==> src/rtl/npu_host_pkg.sv <==
// Shared types and constants for the npu host sequencer.
// Phase encoding and config-word ordering live here.
package npu_host_pkg;

    typedef enum logic [2:0] {
        S_IDLE,
        S_LEAD,
        S_CFG,
        S_WGT,
        S_INP,
        S_WAIT,
        S_OUT
    } state_e;

    localparam int NUM_CFG_WORDS = 6;

    localparam logic [2:0] CFG_LAYERS = 3'd0;
    localparam logic [2:0] CFG_IN     = 3'd1;
    localparam logic [2:0] CFG_H1     = 3'd2;
    localparam logic [2:0] CFG_H2     = 3'd3;
    localparam logic [2:0] CFG_OUT    = 3'd4;
    localparam logic [2:0] CFG_ACT    = 3'd5;

endpackage

==> src/rtl/npu_host_if.sv <==
// Job input stream, result output stream and npu bus bundle.
// master is the sequencer side, slave is the host/npu side.
interface npu_host_if #(
    parameter int DATA_W = 32
);
    logic              in_valid;
    logic [DATA_W-1:0] in_data;
    logic              in_ready;
    logic              out_valid;
    logic [DATA_W-1:0] out_data;
    logic              out_ready;
    logic              npu_we;
    logic              npu_oe;
    logic [DATA_W-1:0] npu_data_o;
    logic              npu_data_drive;
    logic [DATA_W-1:0] npu_data_i;

    modport master (
        input  in_valid, in_data, out_ready, npu_data_i,
        output in_ready, out_valid, out_data,
        output npu_we, npu_oe, npu_data_o, npu_data_drive
    );

    modport slave (
        output in_valid, in_data, out_ready, npu_data_i,
        input  in_ready, out_valid, out_data,
        input  npu_we, npu_oe, npu_data_o, npu_data_drive
    );
endinterface

==> src/rtl/npu_host_out_reg.sv <==
// One-entry result holding register with valid/ready.
// can_read is high only when the slot is guaranteed empty next cycle.
module npu_host_out_reg #(
    parameter int DATA_W = 32
) (
    input  logic              clk,
    input  logic              rst,
    input  logic              load,
    input  logic [DATA_W-1:0] load_data,
    input  logic              out_ready,
    output logic              out_valid,
    output logic [DATA_W-1:0] out_data,
    output logic              can_read
);
    logic              valid_q, valid_d;
    logic [DATA_W-1:0] data_q, data_d;

    always_comb begin
        valid_d = valid_q & ~out_ready;
        data_d  = data_q;
        if (load) begin
            valid_d = 1'b1;
            data_d  = load_data;
        end
    end

    always_ff @(posedge clk) begin
        if (rst) begin
            valid_q <= 1'b0;
            data_q  <= '0;
        end else begin
            valid_q <= valid_d;
            data_q  <= data_d;
        end
    end

    assign out_valid = valid_q;
    assign out_data  = data_q;
    assign can_read  = ~valid_d;
endmodule

==> src/rtl/npu_host_sequencer.sv <==
// Host-side job sequencer: lead, config, weights, inputs,
// calc wait, then result readout over the shared npu bus.
module npu_host_sequencer
    import npu_host_pkg::*;
#(
    parameter int DATA_W  = 32,
    parameter int W_CNT_W = 12,
    parameter int N_CNT_W = 5,
    parameter int WAIT_W  = 8
) (
    input  logic               clk,
    input  logic               rst,
    input  logic               start,
    input  logic [1:0]         cfg_num_layers,
    input  logic [N_CNT_W-1:0] cfg_num_in,
    input  logic [N_CNT_W-1:0] cfg_num_h1,
    input  logic [N_CNT_W-1:0] cfg_num_h2,
    input  logic [N_CNT_W-1:0] cfg_num_out,
    input  logic [1:0]         cfg_act,
    input  logic [W_CNT_W-1:0] cfg_num_w,
    input  logic [WAIT_W-1:0]  cfg_calc_wait,
    output logic               busy,
    output logic               done,
    npu_host_if.master         bus
);
    state_e state_q, state_d;
    logic [W_CNT_W-1:0] cnt_q, cnt_d;
    logic [1:0]         layers_q, layers_d, act_q, act_d;
    logic [N_CNT_W-1:0] num_in_q, num_in_d, num_h1_q, num_h1_d;
    logic [N_CNT_W-1:0] num_h2_q, num_h2_d, num_out_q, num_out_d;
    logic [W_CNT_W-1:0] num_w_q, num_w_d;
    logic [WAIT_W-1:0]  wait_q, wait_d;
    logic               we_q, we_d, oe_q, oe_d, drive_q, drive_d;
    logic               rdy_q, rdy_d, busy_q, busy_d, done_q, done_d;
    logic [DATA_W-1:0]  dat_q, dat_d;
    logic [2:0]         cfg_idx;
    logic [DATA_W-1:0]  cfg_word;
    logic               xfer, can_read, ov;
    logic [DATA_W-1:0]  od;

    npu_host_out_reg #(.DATA_W(DATA_W)) u_out (
        .clk       (clk),
        .rst       (rst),
        .load      (oe_q),
        .load_data (bus.npu_data_i),
        .out_ready (bus.out_ready),
        .out_valid (ov),
        .out_data  (od),
        .can_read  (can_read)
    );

    assign xfer    = bus.in_valid & rdy_q;
    assign cfg_idx = (state_q == S_CFG) ? cnt_q[2:0] : CFG_LAYERS;

    always_comb begin
        cfg_word = '0;
        unique case (cfg_idx)
            CFG_LAYERS: cfg_word = DATA_W'(layers_q);
            CFG_IN:     cfg_word = DATA_W'(num_in_q);
            CFG_H1:     cfg_word = DATA_W'(num_h1_q);
            CFG_H2:     cfg_word = DATA_W'(num_h2_q);
            CFG_OUT:    cfg_word = DATA_W'(num_out_q);
            CFG_ACT:    cfg_word = DATA_W'(act_q);
            default:    cfg_word = '0;
        endcase
    end

    always_comb begin
        state_d   = state_q;
        cnt_d     = cnt_q;
        layers_d  = layers_q;
        num_in_d  = num_in_q;
        num_h1_d  = num_h1_q;
        num_h2_d  = num_h2_q;
        num_out_d = num_out_q;
        act_d     = act_q;
        num_w_d   = num_w_q;
        wait_d    = wait_q;
        we_d      = 1'b0;
        oe_d      = 1'b0;
        drive_d   = drive_q;
        rdy_d     = rdy_q;
        busy_d    = busy_q;
        done_d    = 1'b0;
        dat_d     = dat_q;
        unique case (state_q)
            S_IDLE: begin
                if (start) begin
                    state_d   = S_LEAD;
                    busy_d    = 1'b1;
                    we_d      = 1'b1;
                    drive_d   = 1'b1;
                    dat_d     = '0;
                    layers_d  = cfg_num_layers;
                    num_in_d  = cfg_num_in;
                    num_h1_d  = cfg_num_h1;
                    num_h2_d  = cfg_num_h2;
                    num_out_d = cfg_num_out;
                    act_d     = cfg_act;
                    num_w_d   = cfg_num_w;
                    wait_d    = cfg_calc_wait;
                end
            end
            S_LEAD: begin
                state_d = S_CFG;
                we_d    = 1'b1;
                dat_d   = cfg_word;
                cnt_d   = W_CNT_W'(1);
            end
            // ready rises with the last config word so weights follow unbroken
            S_CFG: begin
                we_d  = 1'b1;
                dat_d = cfg_word;
                cnt_d = cnt_q + 1'b1;
                if (cnt_q == W_CNT_W'(NUM_CFG_WORDS - 1)) begin
                    rdy_d   = 1'b1;
                    cnt_d   = '0;
                    state_d = (num_w_q == '0) ? S_INP : S_WGT;
                end
            end
            S_WGT: begin
                we_d = xfer;
                if (xfer) begin
                    dat_d = bus.in_data;
                    cnt_d = cnt_q + 1'b1;
                    if (cnt_q == num_w_q - W_CNT_W'(1)) begin
                        cnt_d   = '0;
                        state_d = S_INP;
                    end
                end
            end
            S_INP: begin
                we_d = xfer;
                if (xfer) begin
                    dat_d = bus.in_data;
                    cnt_d = cnt_q + 1'b1;
                    if (cnt_q == W_CNT_W'(num_in_q)) begin
                        cnt_d   = '0;
                        rdy_d   = 1'b0;
                        state_d = S_WAIT;
                    end
                end
            end
            S_WAIT: begin
                drive_d = 1'b0;
                cnt_d   = cnt_q + 1'b1;
                if (cnt_q == W_CNT_W'(wait_q)) begin
                    state_d = S_OUT;
                    oe_d    = can_read;
                    cnt_d   = W_CNT_W'(can_read);
                end
            end
            // cnt counts reads issued; finish once the last one drains
            S_OUT: begin
                if (cnt_q <= W_CNT_W'(num_out_q) && can_read) begin
                    oe_d  = 1'b1;
                    cnt_d = cnt_q + 1'b1;
                end else if (cnt_q > W_CNT_W'(num_out_q) && !oe_q
                             && ov && bus.out_ready) begin
                    done_d  = 1'b1;
                    busy_d  = 1'b0;
                    cnt_d   = '0;
                    state_d = S_IDLE;
                end
            end
            default: state_d = S_IDLE;
        endcase
    end

    always_ff @(posedge clk) begin
        if (rst) begin
            state_q   <= S_IDLE;
            cnt_q     <= '0;
            layers_q  <= '0;
            num_in_q  <= '0;
            num_h1_q  <= '0;
            num_h2_q  <= '0;
            num_out_q <= '0;
            act_q     <= '0;
            num_w_q   <= '0;
            wait_q    <= '0;
            we_q      <= 1'b0;
            oe_q      <= 1'b0;
            drive_q   <= 1'b0;
            rdy_q     <= 1'b0;
            busy_q    <= 1'b0;
            done_q    <= 1'b0;
            dat_q     <= '0;
        end else begin
            state_q   <= state_d;
            cnt_q     <= cnt_d;
            layers_q  <= layers_d;
            num_in_q  <= num_in_d;
            num_h1_q  <= num_h1_d;
            num_h2_q  <= num_h2_d;
            num_out_q <= num_out_d;
            act_q     <= act_d;
            num_w_q   <= num_w_d;
            wait_q    <= wait_d;
            we_q      <= we_d;
            oe_q      <= oe_d;
            drive_q   <= drive_d;
            rdy_q     <= rdy_d;
            busy_q    <= busy_d;
            done_q    <= done_d;
            dat_q     <= dat_d;
        end
    end

    assign bus.in_ready       = rdy_q;
    assign bus.out_valid      = ov;
    assign bus.out_data       = od;
    assign bus.npu_we         = we_q;
    assign bus.npu_oe         = oe_q;
    assign bus.npu_data_o     = dat_q;
    assign bus.npu_data_drive = drive_q;
    assign busy               = busy_q;
    assign done               = done_q;
endmodule

==> src/flat_wrapper.sv <==
// flat-port wrapper written by rule: the top's interface ports become plain ports
module npu_host_sequencer_flat import npu_host_pkg::*;
#(
    parameter int DATA_W  = 32,
    parameter int W_CNT_W = 12,
    parameter int N_CNT_W = 5,
    parameter int WAIT_W  = 8
)
  (clk, rst, start, cfg_num_layers, cfg_num_in, cfg_num_h1, cfg_num_h2, cfg_num_out, cfg_act, cfg_num_w, cfg_calc_wait, busy, done, bus_in_valid, bus_in_data, bus_out_ready, bus_npu_data_i, bus_in_ready, bus_out_valid, bus_out_data, bus_npu_we, bus_npu_oe, bus_npu_data_o, bus_npu_data_drive);
  npu_host_if #(.DATA_W(DATA_W)) bus_i ();
  input  logic clk;
  input  logic rst;
  input  logic start;
  input  logic [1:0] cfg_num_layers;
  input  logic [N_CNT_W-1:0] cfg_num_in;
  input  logic [N_CNT_W-1:0] cfg_num_h1;
  input  logic [N_CNT_W-1:0] cfg_num_h2;
  input  logic [N_CNT_W-1:0] cfg_num_out;
  input  logic [1:0] cfg_act;
  input  logic [W_CNT_W-1:0] cfg_num_w;
  input  logic [WAIT_W-1:0] cfg_calc_wait;
  output logic busy;
  output logic done;
  input wire logic [$bits(bus_i.in_valid)-1:0] bus_in_valid;
  input wire logic [$bits(bus_i.in_data)-1:0] bus_in_data;
  input wire logic [$bits(bus_i.out_ready)-1:0] bus_out_ready;
  input wire logic [$bits(bus_i.npu_data_i)-1:0] bus_npu_data_i;
  output wire logic [$bits(bus_i.in_ready)-1:0] bus_in_ready;
  output wire logic [$bits(bus_i.out_valid)-1:0] bus_out_valid;
  output wire logic [$bits(bus_i.out_data)-1:0] bus_out_data;
  output wire logic [$bits(bus_i.npu_we)-1:0] bus_npu_we;
  output wire logic [$bits(bus_i.npu_oe)-1:0] bus_npu_oe;
  output wire logic [$bits(bus_i.npu_data_o)-1:0] bus_npu_data_o;
  output wire logic [$bits(bus_i.npu_data_drive)-1:0] bus_npu_data_drive;
  assign bus_i.in_valid = bus_in_valid;
  assign bus_i.in_data = bus_in_data;
  assign bus_i.out_ready = bus_out_ready;
  assign bus_i.npu_data_i = bus_npu_data_i;
  assign bus_in_ready = bus_i.in_ready;
  assign bus_out_valid = bus_i.out_valid;
  assign bus_out_data = bus_i.out_data;
  assign bus_npu_we = bus_i.npu_we;
  assign bus_npu_oe = bus_i.npu_oe;
  assign bus_npu_data_o = bus_i.npu_data_o;
  assign bus_npu_data_drive = bus_i.npu_data_drive;
  npu_host_sequencer #(.DATA_W(DATA_W), .W_CNT_W(W_CNT_W), .N_CNT_W(N_CNT_W), .WAIT_W(WAIT_W)) u_core (.clk(clk), .rst(rst), .start(start), .cfg_num_layers(cfg_num_layers), .cfg_num_in(cfg_num_in), .cfg_num_h1(cfg_num_h1), .cfg_num_h2(cfg_num_h2), .cfg_num_out(cfg_num_out), .cfg_act(cfg_act), .cfg_num_w(cfg_num_w), .cfg_calc_wait(cfg_calc_wait), .busy(busy), .done(done), .bus(bus_i));
endmodule
==> config.mk <==
export PLATFORM = asap7
export DESIGN_NAME = npu_host_sequencer_flat
export DESIGN_NICKNAME = d
export VERILOG_FILES = /design/src/rtl/npu_host_pkg.sv /design/src/rtl/npu_host_if.sv /design/src/rtl/npu_host_out_reg.sv /design/src/rtl/npu_host_sequencer.sv /design/src/flat_wrapper.sv
export SDC_FILE = /design/constraint.sdc
export NUM_CORES = 1
export LEC_CHECK = 0
export BUFFER_PORTS_ARGS = -buffer_cell BUFx4_ASAP7_75t_R
export CORE_MARGIN = 1
export CORE_UTILIZATION = 40
export CORNER = TC
export CTS_CLUSTER_DIAMETER = 40
export DETAILED_ROUTE_END_ITERATION = 8
export GPL_ROUTABILITY_DRIVEN = 0
export PLACE_DENSITY = 0.65
export SETUP_SLACK_MARGIN = 15.0
export SYNTH_ARGS = -nofsm -noshare
export SYNTH_HDL_FRONTEND = slang
export SYNTH_SLANG_ARGS = --single-unit
==> constraint.sdc <==
# times in ps, capacitances in fF
create_clock -name clk -period 520 [get_ports clk]
set_input_delay 104 -clock clk [delete_from_list [all_inputs] [get_ports clk]]
set_output_delay 104 -clock clk [all_outputs]
set_load 2 [all_outputs]
== Word-level counts from Yosys, hierarchy flattened ==
Cells that the tools add are included.
W data, S select, Z words.
Operators by class
  equal/unequal tests: 26
  reduce and logical (&&, ||, !) cells: 23
  mux-type cells: 41
  bitwise operators: 5
  $lt $le $gt $ge: 2
  add/sub/neg operators: 2
Operators by type and width (number)
  $mux W12: 8
  $pmux W32 S3: 1
  $pmux W12 S6: 1
  $mux W32: 2
  $mux W3: 11
  $pmux W5 S6: 1
  $pmux W3 S7: 1
  $eq A3 B3 Y1 const B: 5
  $ne A2 B1 Y1 const B: 7
  $add A12 B1 Y12 const B: 1
  $eq A12 B12 Y1: 1
  $eq A12 B3 Y1 const B: 1
  $eq A12 B5 Y1: 1
  $eq A12 B8 Y1: 1
  $eq A3 B2 Y1 const B: 4
  $gt A12 B5 Y1: 1
  $le A12 B5 Y1: 1
  $logic_not A12 Y1: 1
  $reduce_and A4 Y1: 3
  $sub A12 B1 Y12 const B: 1
  $mux W1: 11
  $reduce_and A9 Y1: 1
  $pmux W1 S2: 4
  $eq A3 B1 Y1 const B: 2
  15 further kinds: 28
Storage, ports and cells
  bits of input ports: 113
  logic and storage cells: 118
  output and inout port bits: 71
  flip-flop bits (word level): 130

== Depth between registers and ports, before layout ==
Gate-level depths: netlist of run 1.
  depth after elaboration: 7
  mapped depth: 10
  mapped depth without buffers: 8

== By module ==
A second synthesis of run 1 with hierarchy kept.
Second synthesis, totals
  cell total of the unflattened synthesis: 712
  area, all modules: 93.312 µm²
Modules (own cells, without submodules)
  npu_host_sequencer: area each 71.967 µm², cells an instance 536, instances 1, sequential area each 28.285 µm²
  npu_host_out_reg: area each 21.345 µm², cells an instance 176, instances 1, sequential area each 9.623 µm²

== Worst setup path before layout of run 1 ==
No wires, ideal clock.
  path type: register to register
  start: reg u_core.num_w_q[3]
  end: reg u_core.cnt_q[5]
  path buffers: 1
  cell stages (with the launch flop): 10
  slack: 140.1 ps
  library setup time: 6.8 ps
  data arrival time: 373.1 ps
  path through: DFFHQNx1 AND4x1 AND4x1 XNOR2x2 OR5x1 OA31x2 OR3x1 OA21x2 BUFx6f OA211x2
Between the ends
  cells in the longest elaborated chain, start to end: 5
Ends and longest elaborated chain
  start, declared: RTL line npu_host_sequencer.sv:31  | logic [W_CNT_W-1:0] num_w_q, num_w_d;
  start signal, assigned: RTL line npu_host_sequencer.sv:198  | num_w_q <= num_w_d;
  $sub A12 B1 Y12: RTL line npu_host_sequencer.sv:126  | if (cnt_q == num_w_q - W_CNT_W'(1)) begin
  $eq A12 B12 Y1: RTL line npu_host_sequencer.sv:126
  $mux W12: RTL line npu_host_sequencer.sv:126
  $mux W12: RTL line npu_host_sequencer.sv:123  | if (xfer) begin
  $pmux W12 S6: RTL line npu_host_sequencer.sv:86  | unique case (state_q)
  end signal, assigned: RTL line npu_host_sequencer.sv:191  | cnt_q <= cnt_d;
  end, declared: RTL line npu_host_sequencer.sv:27  | logic [W_CNT_W-1:0] cnt_q, cnt_d;
No other way between the ends. The select of a mux whose other input is x is not followed.
A chain may end at the register's enable or synchronous reset.

== Final worst setup path of run 1 ==
  start: reg u_core.state_q[2]
  end: reg u_core.dat_q[27], in the netlist u_core.bus.npu_data_o[27]
Between the ends
  cells in the longest elaborated chain, start to end: 4
  elaborated cells on any way between the ends: 12
  classes of those cells: eq/ne: 6; mux: 1; reduce/logical: 5
Ends and longest elaborated chain
  start, declared: RTL line npu_host_sequencer.sv:26  | state_e state_q, state_d;
  start signal, assigned: RTL line npu_host_sequencer.sv:190  | state_q <= state_d;
  $eq A3 B2 Y1 (tied with other cells): RTL line npu_host_sequencer.sv:86
  $reduce_or A2 Y1 (no source line)
  $ne A2 B1 Y1 (no source line) / $reduce_bool A3 Y1 (equally long branches)
  $reduce_and A3 Y1 (no source line)
  end signal, assigned: RTL line npu_host_sequencer.sv:206  | dat_q <= dat_d;
  end, declared: RTL line npu_host_sequencer.sv:35  | logic [DATA_W-1:0] dat_q, dat_d;
Several ways; a longest one is shown, not always the timed one.

==> results of run 1 <==
state kept, by name (all words and copies together) (netlist names):
register,count
u_core.bus.npu_data_o,32
u_core.u_out.out_data,32
u_core.cnt_q,12
u_core.num_w_q,12
u_core.wait_q,8
u_core.num_h1_q,5
u_core.num_h2_q,5
u_core.num_in_q,5
u_core.num_out_q,5
u_core.state_q,3
u_core.act_q,2
u_core.layers_q,2
u_core.bus.in_ready,1
u_core.bus.npu_data_drive,1
u_core.bus.npu_oe,1
u_core.bus.npu_we,1
u_core.busy,1
u_core.done,1
u_core.u_out.out_valid,1
cell usage after synthesis (11+ instances only):
| cell type | number | area, sq um |
|---|---|---|
| NAND2x1_ASAP7_75t_R | 52 | 4.55 |
| OR3x1_ASAP7_75t_R | 24 | 2.10 |
| DFFHQNx1_ASAP7_75t_R | 130 | 37.9 |
| OAI21x1_ASAP7_75t_R | 14 | 1.63 |
| AND3x1_ASAP7_75t_R | 21 | 1.84 |
| NOR2x1_ASAP7_75t_R | 12 | 1.05 |
| XNOR2x2_ASAP7_75t_R | 13 | 2.08 |
| AO32x1_ASAP7_75t_R | 31 | 3.62 |
| AND2x2_ASAP7_75t_R | 11 | 0.962 |
| BUFx2_ASAP7_75t_R | 44 | 3.21 |
| XOR2x2_ASAP7_75t_R | 13 | 2.08 |
| INVx1_ASAP7_75t_R | 104 | 4.55 |
| OR2x2_ASAP7_75t_R | 38 | 3.32 |
| OA211x2_ASAP7_75t_R | 93 | 10.8 |
| AO21x1_ASAP7_75t_R | 20 | 1.75 |
stage by stage:
stage | power (W) | util | hold WS (ps)
after floorplan | 0.000807 | - | 64.7
after global routing | 0.00126 | 0.521 | 41.9
after detailed placement | 0.000877 | 0.492 | 63.5
after CTS | 0.00122 | 0.521 | 43.6
final | 0.00122 | 0.521 | 45.4
after global placement | 0.000879 | 0.492 | 62.9
worst min path at each step:
stage                                                       from                                     end  slack, ps  cells past startpoint
after floorplan                 u_core.bus.in_ready$_SDFFE_PP0P_        u_core.bus.in_ready$_SDFFE_PP0P_         65                      2
after global placement    u_core.bus.npu_data_o[27]$_SDFFE_PP0P_  u_core.bus.npu_data_o[27]$_SDFFE_PP0P_         63                      2
after detailed placement  u_core.bus.npu_data_o[26]$_SDFFE_PP0P_  u_core.bus.npu_data_o[26]$_SDFFE_PP0P_         63                      2
after CTS                                                    rst          u_core.state_q[2]$_SDFFE_PP0P_         44                      2
after global routing                                         rst          u_core.state_q[2]$_SDFFE_PP0P_         42                      2
final                                                        rst          u_core.state_q[2]$_SDFFE_PP0P_         45                      2
power by group:
| group | total [W] | switching, W | internal, W |
|---|---|---|---|
| logic | 0.000433 | 0.000212 | 0.000221 |
| registers | 0.000435 | 0.0000491 | 0.000386 |
| clock network | 0.000351 | 0.000136 | 0.000215 |
metal layers:
layer | wire length, um | vias up | track usage
M1 | - | 2753 | -
M2 | 886 | 3533 | 0.216
M3 | 867 | 421 | 0.146
M4 | 241 | 81 | 0.0356
M5 | 70 | 0 | 0.0230
M6 | 0 | 0 | 0
M7 | 0 | - | 0
cell type report:
type                    instances  share of cell area
flip-flops and latches        130               0.326
clock inverters                 9              0.0115
inverters                     105              0.0399
well taps                     110              0.0276
repair buffers                192               0.168
multi-input cells             411               0.383
clock buffers                  23              0.0435
kinds of logic after synthesis:
| group | count (synthesis) |
|---|---|
| AO/OA/AOI/OAI | 192 |
| AND/OR/NAND/NOR | 193 |
| flip-flops | 130 |
| XOR/XNOR | 26 |
| buffers and inverters | 154 |
==> summary.json, run 1 <==
{
  "run_status": "completed",
  "hold_viol": 0,
  "synth.yosys.seq_area_share": 0.417,
  "setup_slack_ps": 116,
  "flow.area_growth_from_synthesis_pct": 27.8,
  "cts_tree": "built",
  "synth_area_per_cell_sq_um": 0.131,
  "count_of_non_filler_cells_in_the_finished_layout": 980,
  "place_inst": 948,
  "synth_cell_type_count": 34,
  "clock-skew-final_ps": 6.71,
  "yosys.area_share.simple": 0.197,
  "critical_path.top_delay_family": "simple AND/OR/NAND/NOR gates",
  "cp-end-kind": "flop",
  "crit_slowest_cell": "DFFHQNx1_ASAP7_75t_R",
  "reg2reg_setup_slack_ps": 116,
  "ys.warnings.count": 1,
  "ctsLongestPathBuffers": 2,
  "post_synthesis_compound_gate_area_fraction": 0.247,
  "design.portCount": 184,
  "worst_r2r_startpoint": "u_core.state_q[2]$_SDFFE_PP0P_",
  "critPathRequiredTime_ps": 595,
  "cp.buffers_inverters": 0,
  "cts.htree.levels": 4,
  "critical_path.max_fanout": 28,
  "post_layout_minimum_cycle_time_ps": 404,
  "finalSetupViolations": 0,
  "ant_nets": 0,
  "globalRoute.totalOverflow": 0,
  "dpl_worst_slack_ps": 125,
  "number_of_instances_in_the_synthesized_netlist": 695,
  "floorplan.initialDensity": 0.408,
  "critical_path_class": "flop to flop",
  "synth.cell_area_sq_um": 90.9,
  "final_instance_area_sq_um": 116,
  "drv_slew": 0,
  "worstMarginPinSlew_ps": 175,
  "clk_pin_slew_worst_paths_ps": 16,
  "layout_commonest_cell": "BUFx4_ASAP7_75t_R",
  "filler_instances": 1104,
  "antenna_cells_inserted": 0,
  "synth_seq_cells": 130,
  "multi_input_comb_area_sq_um": 44.5,
  "avgRoutedWirePerCell_um": 2.11,
  "die_width_um": 17.1,
  "power.ir.vdd_worst_v": 0.00396,
  "synthXorXnorAreaFrac": 0.0459,
  "cts-root-buf": "BUFx4_ASAP7_75t_R",
  "rr_worst_depth": 4,
  "drt_iter0_drc": 172,
  "worstSkewPairLatency_ps": 85,
  "nets_in_the_synthesized_netlist": 808,
  "worst_path_largest_cell_delay_ps": 100,
  "placement.io_buffers": 183,
  "fmax_mhz": 2470,
  "estimated_wirelength_of_the_detail_placed_design_um": 1500,
  "maxCapViolCount": 0,
  "nNetsFinal": 970,
  "grt_max_degree": 68,
  "num_rows": 55,
  "most-common-layout-cells": "BUFx4_ASAP7_75t_R (184), DFFHQNx1_ASAP7_75t_R (130), INVx1_ASAP7_75t_R (103)",
  "period_share": 0.777,
  "grt_first_pass_wirelength_um": 3150,
  "critical_path_cell_count": 4,
  "tns_ps": 0,
  "worst_setup_path_endpoint": "u_core.bus.npu_data_o[27]$_SDFFE_PP0P_",
  "hp-class": "primary input to flop",
  "cts_inserted_buffers": 17,
  "yosys.area_share.adder": 0,
  "detail_route.vias_per_cell": 6.93,
  "critPathArrivalTime_ps": 479,
  "die_height_um": 17.1,
  "dominant_combinational_cell_family_by_area_after_synthesis": "compound AO/OA/AOI/OAI gates",
  "drt-total-wl_um": 2070,
  "max_slew_margin": 0.453,
  "crit_path_start": "u_core.state_q[2]$_SDFFE_PP0P_",
  "cts_resized": 0,
  "critical_path.cell_chain": "AND3x1, AO221x1, NOR2x1, AO32x1",
  "synth_async_sr_flop_share": 0,
  "worstSetupStartpointType": "flop",
  "core_sq_um": 223,
  "cellPowerDensity_nw_per_um2": 10500,
  "post_cts.repair.setup_buffers": 0,
  "cts_hold_repair.buffers": 0,
  "critical_path.reg2reg.endpoint": "u_core.bus.npu_data_o[27]$_SDFFE_PP0P_",
  "final_layout_size_suffix_gt1_frac": 0.470,
  "cellLeakagePower_nw": 117,
  "drc_errors": 0,
  "dr_total_vias": 6788,
  "detailed_routing_iterations_pass_1": 4,
  "cts.sinks": 130,
  "dominantRegCellSynth": "DFFHQNx1_ASAP7_75t_R",
  "dpl_cell_area_sq_um": 110,
  "first_global_vias": 6192,
  "seqCellArea_sq_um": 37.9,
  "unrepaired_setup_endpoints_after_global_routing": "no",
  "grt.total_usage": 0.0850,
  "die_area_sq_um": 292
}
No activity file was read; power rests on OpenSTA's default activity.
==> run 2: changes to the inputs <==
- ABC_AREA: not set -> 1
- clock period: 520 -> 400 ps (I/O delays scaled with it)
==> run 2 against run 1 <==
Effect of this change:
- maximum frequency grew 13%
- clock-buffer cell count rose by 1
- utilization decreased by 0.39 points
- worst hold slack lost 19 ps
==> summary.json, run 2 <==
{
  "run_status": "completed",
  "cts_inserted_buffers": {"value": 17, "change": "unchanged"},
  "die_area": {"value": 306, "unit": "sq um", "change": "+5.0%"},
  "max_slew_margin": {"value": 0.604, "change": "+0.151"},
  "core": {"value": 238, "unit": "sq um", "change": "+6.6%"},
  "dpl_cell_area": {"value": 116, "unit": "sq um", "change": "+5.9%"},
  "cts.sinks": {"value": 130, "change": "unchanged"},
  "power.ir.vdd_worst": {"value": 0.00364, "unit": "V", "change": "-8.3%"},
  "num_rows": {"value": 57, "change": "+3.6%"},
  "die_height": {"value": 17.5, "unit": "um", "change": "+2.5%"},
  "fmax": {"value": 2790, "unit": "MHz", "change": "+13%"},
  "antenna_cells_inserted": {"value": 0, "change": "unchanged"},
  "post_layout_minimum_cycle_time": {"value": 358, "unit": "ps", "change": "-46.4 ps"},
  "nets_in_the_synthesized_netlist": {"value": 876, "change": "+8.4%"},
  "hp-class": "primary input to flop",
  "ant_nets": {"value": 0, "change": "unchanged"},
  "cts_hold_repair.buffers": {"value": 0, "change": "unchanged"},
  "globalRoute.totalOverflow": {"value": 0, "change": "unchanged"},
  "cellLeakagePower": {"value": 121, "unit": "nW", "change": "+3.8%"},
  "finalSetupViolations": {"value": 0, "change": "unchanged"},
  "clock-skew-final": {"value": 5.64, "unit": "ps", "change": "-1.06 ps"},
  "grt.total_usage": {"value": 0.0853, "change": "+0.000268"},
  "rr_worst_depth": {"value": 12, "change": "+8"},
  "drt-total-wl": {"value": 2140, "unit": "um", "change": "+3.5%"},
  "number_of_instances_in_the_synthesized_netlist": {"value": 763, "change": "+9.8%"},
  "synth.cell_area": {"value": 96.1, "unit": "sq um", "change": "+5.7%"},
  "critPathRequiredTime": {"value": 469, "unit": "ps", "change": "-126 ps"},
  "drt_iter0_drc": {"value": 89, "change": "-48%"},
  "cts.htree.levels": {"value": 4, "change": "unchanged"},
  "utilization": {"value": 0.517, "change": "-0.00389"},
  "worstSetupStartpointType": "flop",
  "critPathArrivalTime": {"value": 426, "unit": "ps", "change": "-52 ps"},
  "synth_seq_cells": {"value": 130, "change": "unchanged"},
  "clk_pin_slew_worst_paths": {"value": 16, "unit": "ps", "change": "about the same"},
  "nNetsFinal": {"value": 1051, "change": "+8.4%"},
  "hold_depth": {"value": 2, "change": "unchanged"},
  "synth_async_sr_flop_share": {"value": 0, "change": "unchanged"},
  "avgRoutedWirePerCell": {"value": 2.01, "unit": "um", "change": "-4.6%"},
  "most_instantiated_library_cell_after_synthesis": "DFFHQNx1_ASAP7_75t_R",
  "synth.area.top_cells": "DFFHQNx1_ASAP7_75t_R (39%), OA21x2_ASAP7_75t_R (11%), NAND2x1_ASAP7_75t_R (6.7%), NOR2x1_ASAP7_75t_R (6.0%), INVx1_ASAP7_75t_R (5.8%)",
  "dominantRegCellSynth": "DFFHQNx1_ASAP7_75t_R",
  "estimated_wirelength_of_the_detail_placed_design": {"value": 1600, "unit": "um", "change": "+6.2%"},
  "tns": {"value": 0, "unit": "ps", "change": "unchanged"},
  "drv_slew": {"value": 0, "change": "unchanged"},
  "first_global_vias": {"value": 6504, "change": "+5.0%"},
  "synth.top_cell.area_share": {"value": 0.395, "change": "-0.0224"},
  "grt_max_degree": {"value": 59, "change": "-13%"},
  "cellPowerDensity": {"value": 13300, "unit": "nW/um^2", "change": "+27%"},
  "cts-root-buf": "BUFx4_ASAP7_75t_R",
  "flow.area_growth_from_synthesis_pct": 28.0,
  "hold_viol": {"value": 0, "change": "unchanged"},
  "unrepaired_setup_endpoints_after_global_routing": "no",
  "synth.yosys.seq_area_share": {"value": 0.395, "change": "-0.0224"},
  "cts_tree": "built",
  "die_width": {"value": 17.5, "unit": "um", "change": "+2.5%"},
  "detail_route.vias_per_cell": {"value": 6.55, "change": "-5.4%"},
  "worstMarginPinSlew": {"value": 127, "unit": "ps", "change": "-48.3 ps"},
  "cp-end-kind": "flop",
  "floorplan.initialDensity": {"value": 0.404, "change": "-0.00360"},
  "dr_total_vias": {"value": 6962, "change": "+2.6%"},
  "synth_top_cells_by_count": "DFFHQNx1_ASAP7_75t_R (130), INVx1_ASAP7_75t_R (127), OA21x2_ASAP7_75t_R (100)",
  "placement.io_buffers": {"value": 183, "change": "unchanged"},
  "ctsLongestPathBuffers": {"value": 2, "change": "unchanged"},
  "place_inst": {"value": 1031, "change": "+8.8%"},
  "synth_cell_type_count": {"value": 29, "change": "-15%"},
  "grt_first_pass_wirelength": {"value": 3320, "unit": "um", "change": "+5.5%"},
  "layout_commonest_cell": "BUFx4_ASAP7_75t_R",
  "synth.largest_area_cell": "DFFHQNx1_ASAP7_75t_R",
  "design.portCount": {"value": 184, "change": "unchanged"},
  "period_share": {"value": 0.895, "change": "+0.117"},
  "ys.warnings.count": {"value": 1, "change": "unchanged"},
  "count_of_non_filler_cells_in_the_finished_layout": {"value": 1063, "change": "+8.5%"},
  "drc_errors": {"value": 0, "change": "unchanged"},
  "final.hold.worst_slack": {"value": 26.4, "unit": "ps", "change": "-19.0 ps"},
  "worstSkewPairLatency": {"value": 84, "unit": "ps", "change": "about the same"},
  "final_layout_size_suffix_gt1_frac": {"value": 0.435, "change": "-0.0349"},
  "maxCapViolCount": {"value": 0, "change": "unchanged"},
  "critical_path.max_fanout": {"value": 8, "change": "-71%"},
  "synth_area_per_cell": {"value": 0.126, "unit": "sq um", "change": "-3.7%"},
  "most-common-layout-cells": "BUFx4_ASAP7_75t_R (184), DFFHQNx1_ASAP7_75t_R (130), INVx1_ASAP7_75t_R (125)",
  "final_instance_area": {"value": 123, "unit": "sq um", "change": "+5.8%"},
  "critical_path_class": "flop to flop",
  "detailed_routing_iterations_pass_1": {"value": 3, "change": "-1"}
}
-- run 2: cell count changes in the layout (fill, tap and decap cells not counted), sizes merged, moves of 15 or more --
cell | previous run | this run
OR2 | 38 | 1
OR3 | 24 | 9
NAND2 | 52 | 76
OA21 | 9 | 100
NOR2 | 12 | 67
INV | 112 | 133
AOI21 | 5 | 24
OA211 | 93 | 33
-- run 2: critical path, cell delays in order (launching register included) --
cell,delay [ps]
DFFHQNx1_ASAP7_75t_R,85
INVx1_ASAP7_75t_R,35
AO22x1_ASAP7_75t_R,37
AOI21x1_ASAP7_75t_R,15
OAI21x1_ASAP7_75t_R,15
INVx1_ASAP7_75t_R,16
NAND2x1_ASAP7_75t_R,16
NOR2x1_ASAP7_75t_R,17
NOR2x1_ASAP7_75t_R,26
NAND2x2_ASAP7_75t_R,23
OAI21x1_ASAP7_75t_R,16
BUFx6f_ASAP7_75t_R,28
NOR2x1_ASAP7_75t_R,12
-- run 2: cell type report --
class | instances | area, sq um
Timing Repair Buffer | 200 | 20.3
Clock buffer | 24 | 5.88
Fill cell | 1268 | 115
Inverter | 127 | 5.58
Clock inverter | 6 | 0.554
Tap cell | 114 | 3.32
Sequential cell | 130 | 37.9
Multi-Input combinational cell | 462 | 49.4
-- run 2: cells by family (layout without fill, tap and decap cells) --
group           Yosys count  after routing  synth area share
flops                   130            130             0.395
buf+inv                 171            357            0.0917
compound gates          230            230             0.264
xor+xnor                 31             31            0.0518
simple gates            201            201             0.198
-- run 2: stage by stage --
step / setup slack (ps) / power (W)
after floorplan: 42.2 / 0.00105
after global placement: 42.4 / 0.00115
after detailed placement: 35.7 / 0.00115
after CTS: 30.3 / 0.00164
after global routing: 26.5 / 0.00169
final: 42.2 / 0.00164
-- run 2: worst paths after layout --
kind / endpoint / slack, ps / startpoint
setup / recovery: u_core.cnt_q[11]$_SDFFE_PP0P_ / 42 / u_core.cnt_q[1]$_SDFFE_PP0P_
hold / removal: u_core.num_w_q[4]$_SDFFE_PP0P_ / 26 / cfg_num_w[4]
setup reg to reg: u_core.cnt_q[11]$_SDFFE_PP0P_ / 42 / u_core.cnt_q[1]$_SDFFE_PP0P_
hold reg to reg: u_core.num_w_q[11]$_SDFFE_PP0P_ / 61 / u_core.num_w_q[11]$_SDFFE_PP0P_
-- run 2: repair_timing --
item                       in CTS  in global routing
setup endpoints to repair       0                  1
setup buffers                   0                  2
resized for setup               0                  0
-- run 2: routing by layer --
metal / vias up / global-route usage / wire length, um
M1: 2862 / - / -
M2: 3636 / 0.212 / 928
M3: 370 / 0.150 / 916
M4: 94 / 0.0281 / 194
M5: 0 / 0.0305 / 98
M6: 0 / 0 / 0
M7: - / 0 / 0
-- run 2: power by group --
part	internal (W)	switching, W	leakage [nW]
Clock	0.000322	0.000169	9.72
Sequential	0.000491	0.0000541	28.8
Combinational	0.000275	0.000326	82.8
Total	0.00109	0.000548	121
==> run 3: changes to the inputs <==
==> constraint.sdc (replaced) <==
# times in ps, capacitances in fF
create_clock -name clk -period 400 [get_ports clk]
set_input_delay 20 -clock clk [delete_from_list [all_inputs] [get_ports clk]]
set_output_delay 20 -clock clk [all_outputs]
set_load 2 [all_outputs]
==> run 3 against run 2 <==
Effect of this change:
- maximum frequency down 2.2%
- utilization up 8.2 points
- non-clock buffer count up 259
==> summary.json, run 3 (synthesized netlist as in run 2, its figures left out) <==
{
  "run_status": "completed",
  "ctsLongestPathBuffers": {"value": 2, "change": "unchanged"},
  "num_rows": {"value": 57, "change": "unchanged"},
  "detail_route.vias_per_cell": {"value": 6.22, "change": "-5.0%"},
  "cts_inserted_buffers": {"value": 17, "change": "unchanged"},
  "cellLeakagePower": {"value": 141, "unit": "nW", "change": "+16%"},
  "wl_m2": {"value": 979, "unit": "um", "change": "+5.5%"},
  "post_layout_minimum_cycle_time": {"value": 366, "unit": "ps", "change": "+7.93 ps"},
  "finalSetupViolations": {"value": 0, "change": "unchanged"},
  "max_slew_margin": {"value": 0.602, "change": "-0.00221"},
  "cp-end-kind": "flop",
  "core": {"value": 238, "unit": "sq um", "change": "unchanged"},
  "detailroute.wirelength.m4": {"value": 205, "unit": "um", "change": "+5.7%"},
  "unrepaired_setup_endpoints_after_global_routing": "no",
  "critPathRequiredTime": {"value": 477, "unit": "ps", "change": "+8 ps"},
  "die_area": {"value": 306, "unit": "sq um", "change": "unchanged"},
  "first_global_vias": {"value": 7678, "change": "+18%"},
  "ant_nets": {"value": 0, "change": "unchanged"},
  "hp-class": "primary input to flop",
  "grt_first_pass_wirelength": {"value": 3730, "unit": "um", "change": "+12%"},
  "estimated_wirelength_of_the_detail_placed_design": {"value": 1640, "unit": "um", "change": "+2.6%"},
  "cts.sinks": {"value": 130, "change": "unchanged"},
  "worstSkewPairLatency": {"value": 84, "unit": "ps", "change": "about the same"},
  "maxCapViolCount": {"value": 0, "change": "unchanged"},
  "drt_iter0_drc": {"value": 112, "change": "+26%"},
  "design.portCount": {"value": 184, "change": "unchanged"},
  "worstSetupStartpointType": "flop",
  "cts_tree": "built",
  "final.hold.worst_slack": {"value": 4.47, "unit": "ps", "change": "-22.0 ps"},
  "worstMarginPinSlew": {"value": 127, "unit": "ps", "change": "+0.707 ps"},
  "drv_slew": {"value": 0, "change": "unchanged"},
  "drt-total-wl": {"value": 2390, "unit": "um", "change": "+12%"},
  "period_share": {"value": 0.914, "change": "+0.0198"},
  "floorplan.initialDensity": {"value": 0.404, "change": "unchanged"},
  "grt.total_usage": {"value": 0.0942, "change": "+0.00892"},
  "hold_viol": {"value": 0, "change": "unchanged"},
  "avgRoutedWirePerCell": {"value": 1.80, "unit": "um", "change": "-10%"},
  "cellPowerDensity": {"value": 11800, "unit": "nW/um^2", "change": "-11%"},
  "die_height": {"value": 17.5, "unit": "um", "change": "unchanged"},
  "flow.area_growth_from_synthesis_pct": 48.2,
  "cts.htree.levels": {"value": 4, "change": "unchanged"},
  "final_layout_size_suffix_gt1_frac": {"value": 0.557, "change": "+0.122"},
  "clk_pin_slew_worst_paths": {"value": 15, "unit": "ps", "change": "about the same"},
  "grt_max_degree": {"value": 66, "change": "+12%"},
  "cts-root-buf": "BUFx4_ASAP7_75t_R",
  "nNetsFinal": {"value": 1310, "change": "+25%"},
  "most-common-layout-cells": "BUFx2_ASAP7_75t_R (258), BUFx4_ASAP7_75t_R (184), DFFHQNx1_ASAP7_75t_R (130)",
  "clock-skew-final": {"value": 6.24, "unit": "ps", "change": "+0.600 ps"},
  "tns": {"value": 0, "unit": "ps", "change": "unchanged"},
  "power.ir.vdd_worst": {"value": 0.00398, "unit": "V", "change": "+9.5%"},
  "drc_errors": {"value": 0, "change": "unchanged"},
  "wl_m3": {"value": 1120, "unit": "um", "change": "+22%"},
  "placement.io_buffers": {"value": 183, "change": "unchanged"},
  "antenna_cells_inserted": {"value": 0, "change": "unchanged"},
  "layout_commonest_cell": "BUFx2_ASAP7_75t_R",
  "critical_path_class": "flop to flop",
  "critical_path.max_fanout": {"value": 27, "change": "+19"},
  "critPathArrivalTime": {"value": 443, "unit": "ps", "change": "+16 ps"},
  "detailed_routing_iterations_pass_1": {"value": 4, "change": "+1"},
  "fmax": {"value": 2730, "unit": "MHz", "change": "-2.2%"},
  "dr_total_vias": {"value": 8235, "change": "+18%"},
  "globalRoute.totalOverflow": {"value": 0, "change": "unchanged"},
  "filler_instances": {"value": 1197, "change": "-5.6%"},
  "die_width": {"value": 17.5, "unit": "um", "change": "unchanged"}
}
run 3: worst max-delay path, cell delays in order (launching register included):
cell	delay [ps]
DFFHQNx1_ASAP7_75t_R	78
NOR2x1_ASAP7_75t_R	36
NOR2x1_ASAP7_75t_R	22
NOR2x1_ASAP7_75t_R	22
NAND2x1_ASAP7_75t_R	14
INVx1_ASAP7_75t_R	13
NOR2x1_ASAP7_75t_R	27
BUFx3_ASAP7_75t_R	65
NOR2x1_ASAP7_75t_R	22
AO32x1_ASAP7_75t_R	34
BUFx2_ASAP7_75t_R	20
run 3: cell type report:
cell class / count / area [sq um] / share of cell area
flip-flops and latches: 130 / 37.9 / 0.266
repair buffers: 459 / 39.4 / 0.277
clock buffers: 24 / 5.37 / 0.0377
clock inverters: 8 / 1.46 / 0.0102
multi-input cells: 462 / 49.4 / 0.347
well taps: 114 / 3.32 / 0.0234
inverters: 127 / 5.58 / 0.0392
run 3: metal layers:
layer  share of wire  vias to the layer above  global-route usage
M1                 -                     3382                   -
M2              0.41                     4335               0.227
M3              0.47                      421               0.178
M4             0.086                       97              0.0242
M5             0.035                        0              0.0328
M6                 0                        0                   0
M7                 0                        -                   0
run 3: final timing paths:
| kind | startpoint | endpoint | slack [ps] | cells after the start |
|---|---|---|---|---|
| worst max-delay path | u_core.state_q[0]$_SDFFE_PP0P_ | u_core.bus.npu_data_o[20]$_SDFFE_PP0P_ | 34 | 10 |
| worst min-delay path | bus_in_data[13] | u_core.bus.npu_data_o[13]$_SDFFE_PP0P_ | 4 | 4 |
| worst max register to register | u_core.state_q[0]$_SDFFE_PP0P_ | u_core.bus.npu_data_o[20]$_SDFFE_PP0P_ | 34 | 10 |
| worst min register to register | u_core.num_w_q[11]$_SDFFE_PP0P_ | u_core.num_w_q[11]$_SDFFE_PP0P_ | 61 | 1 |
run 3: through the flow:
stage | utilization | cell area, sq um | worst slack (ps) | std cells | total power (W)
3_3_place_gp | 0.491 | 117 | 39.2 | 1034 | 0.00116
3_5_place_dp | 0.491 | 117 | 33.2 | 1034 | 0.00116
5_1_grt | 0.599 | 142 | 20.2 | 1324 | 0.00173
2_1_floorplan | - | 96.1 | 42.2 | 763 | 0.00105
6_report | 0.599 | 142 | 34.3 | 1324 | 0.00168
4_1_cts | 0.585 | 139 | 26.7 | 1280 | 0.00168
run 3: timing repair:
| item | 4_1_cts | 5_1_grt |
|---|---|---|
| setup buffers | 0 | 1 |
| hold endpoints to repair | 118 | 25 |
| resized for setup | 0 | 0 |
| endpoints found under the setup margin | 0 | 5 |
| hold buffers | 214 | 43 |
run 3: power by group:
part | internal (W) | leakage [nW] | switching (W)
Sequential | 0.000491 | 28.8 | 0.0000547
Combinational | 0.000320 | 102 | 0.000342
Clock | 0.000295 | 9.21 | 0.000178
Total | 0.00111 | 141 | 0.000575
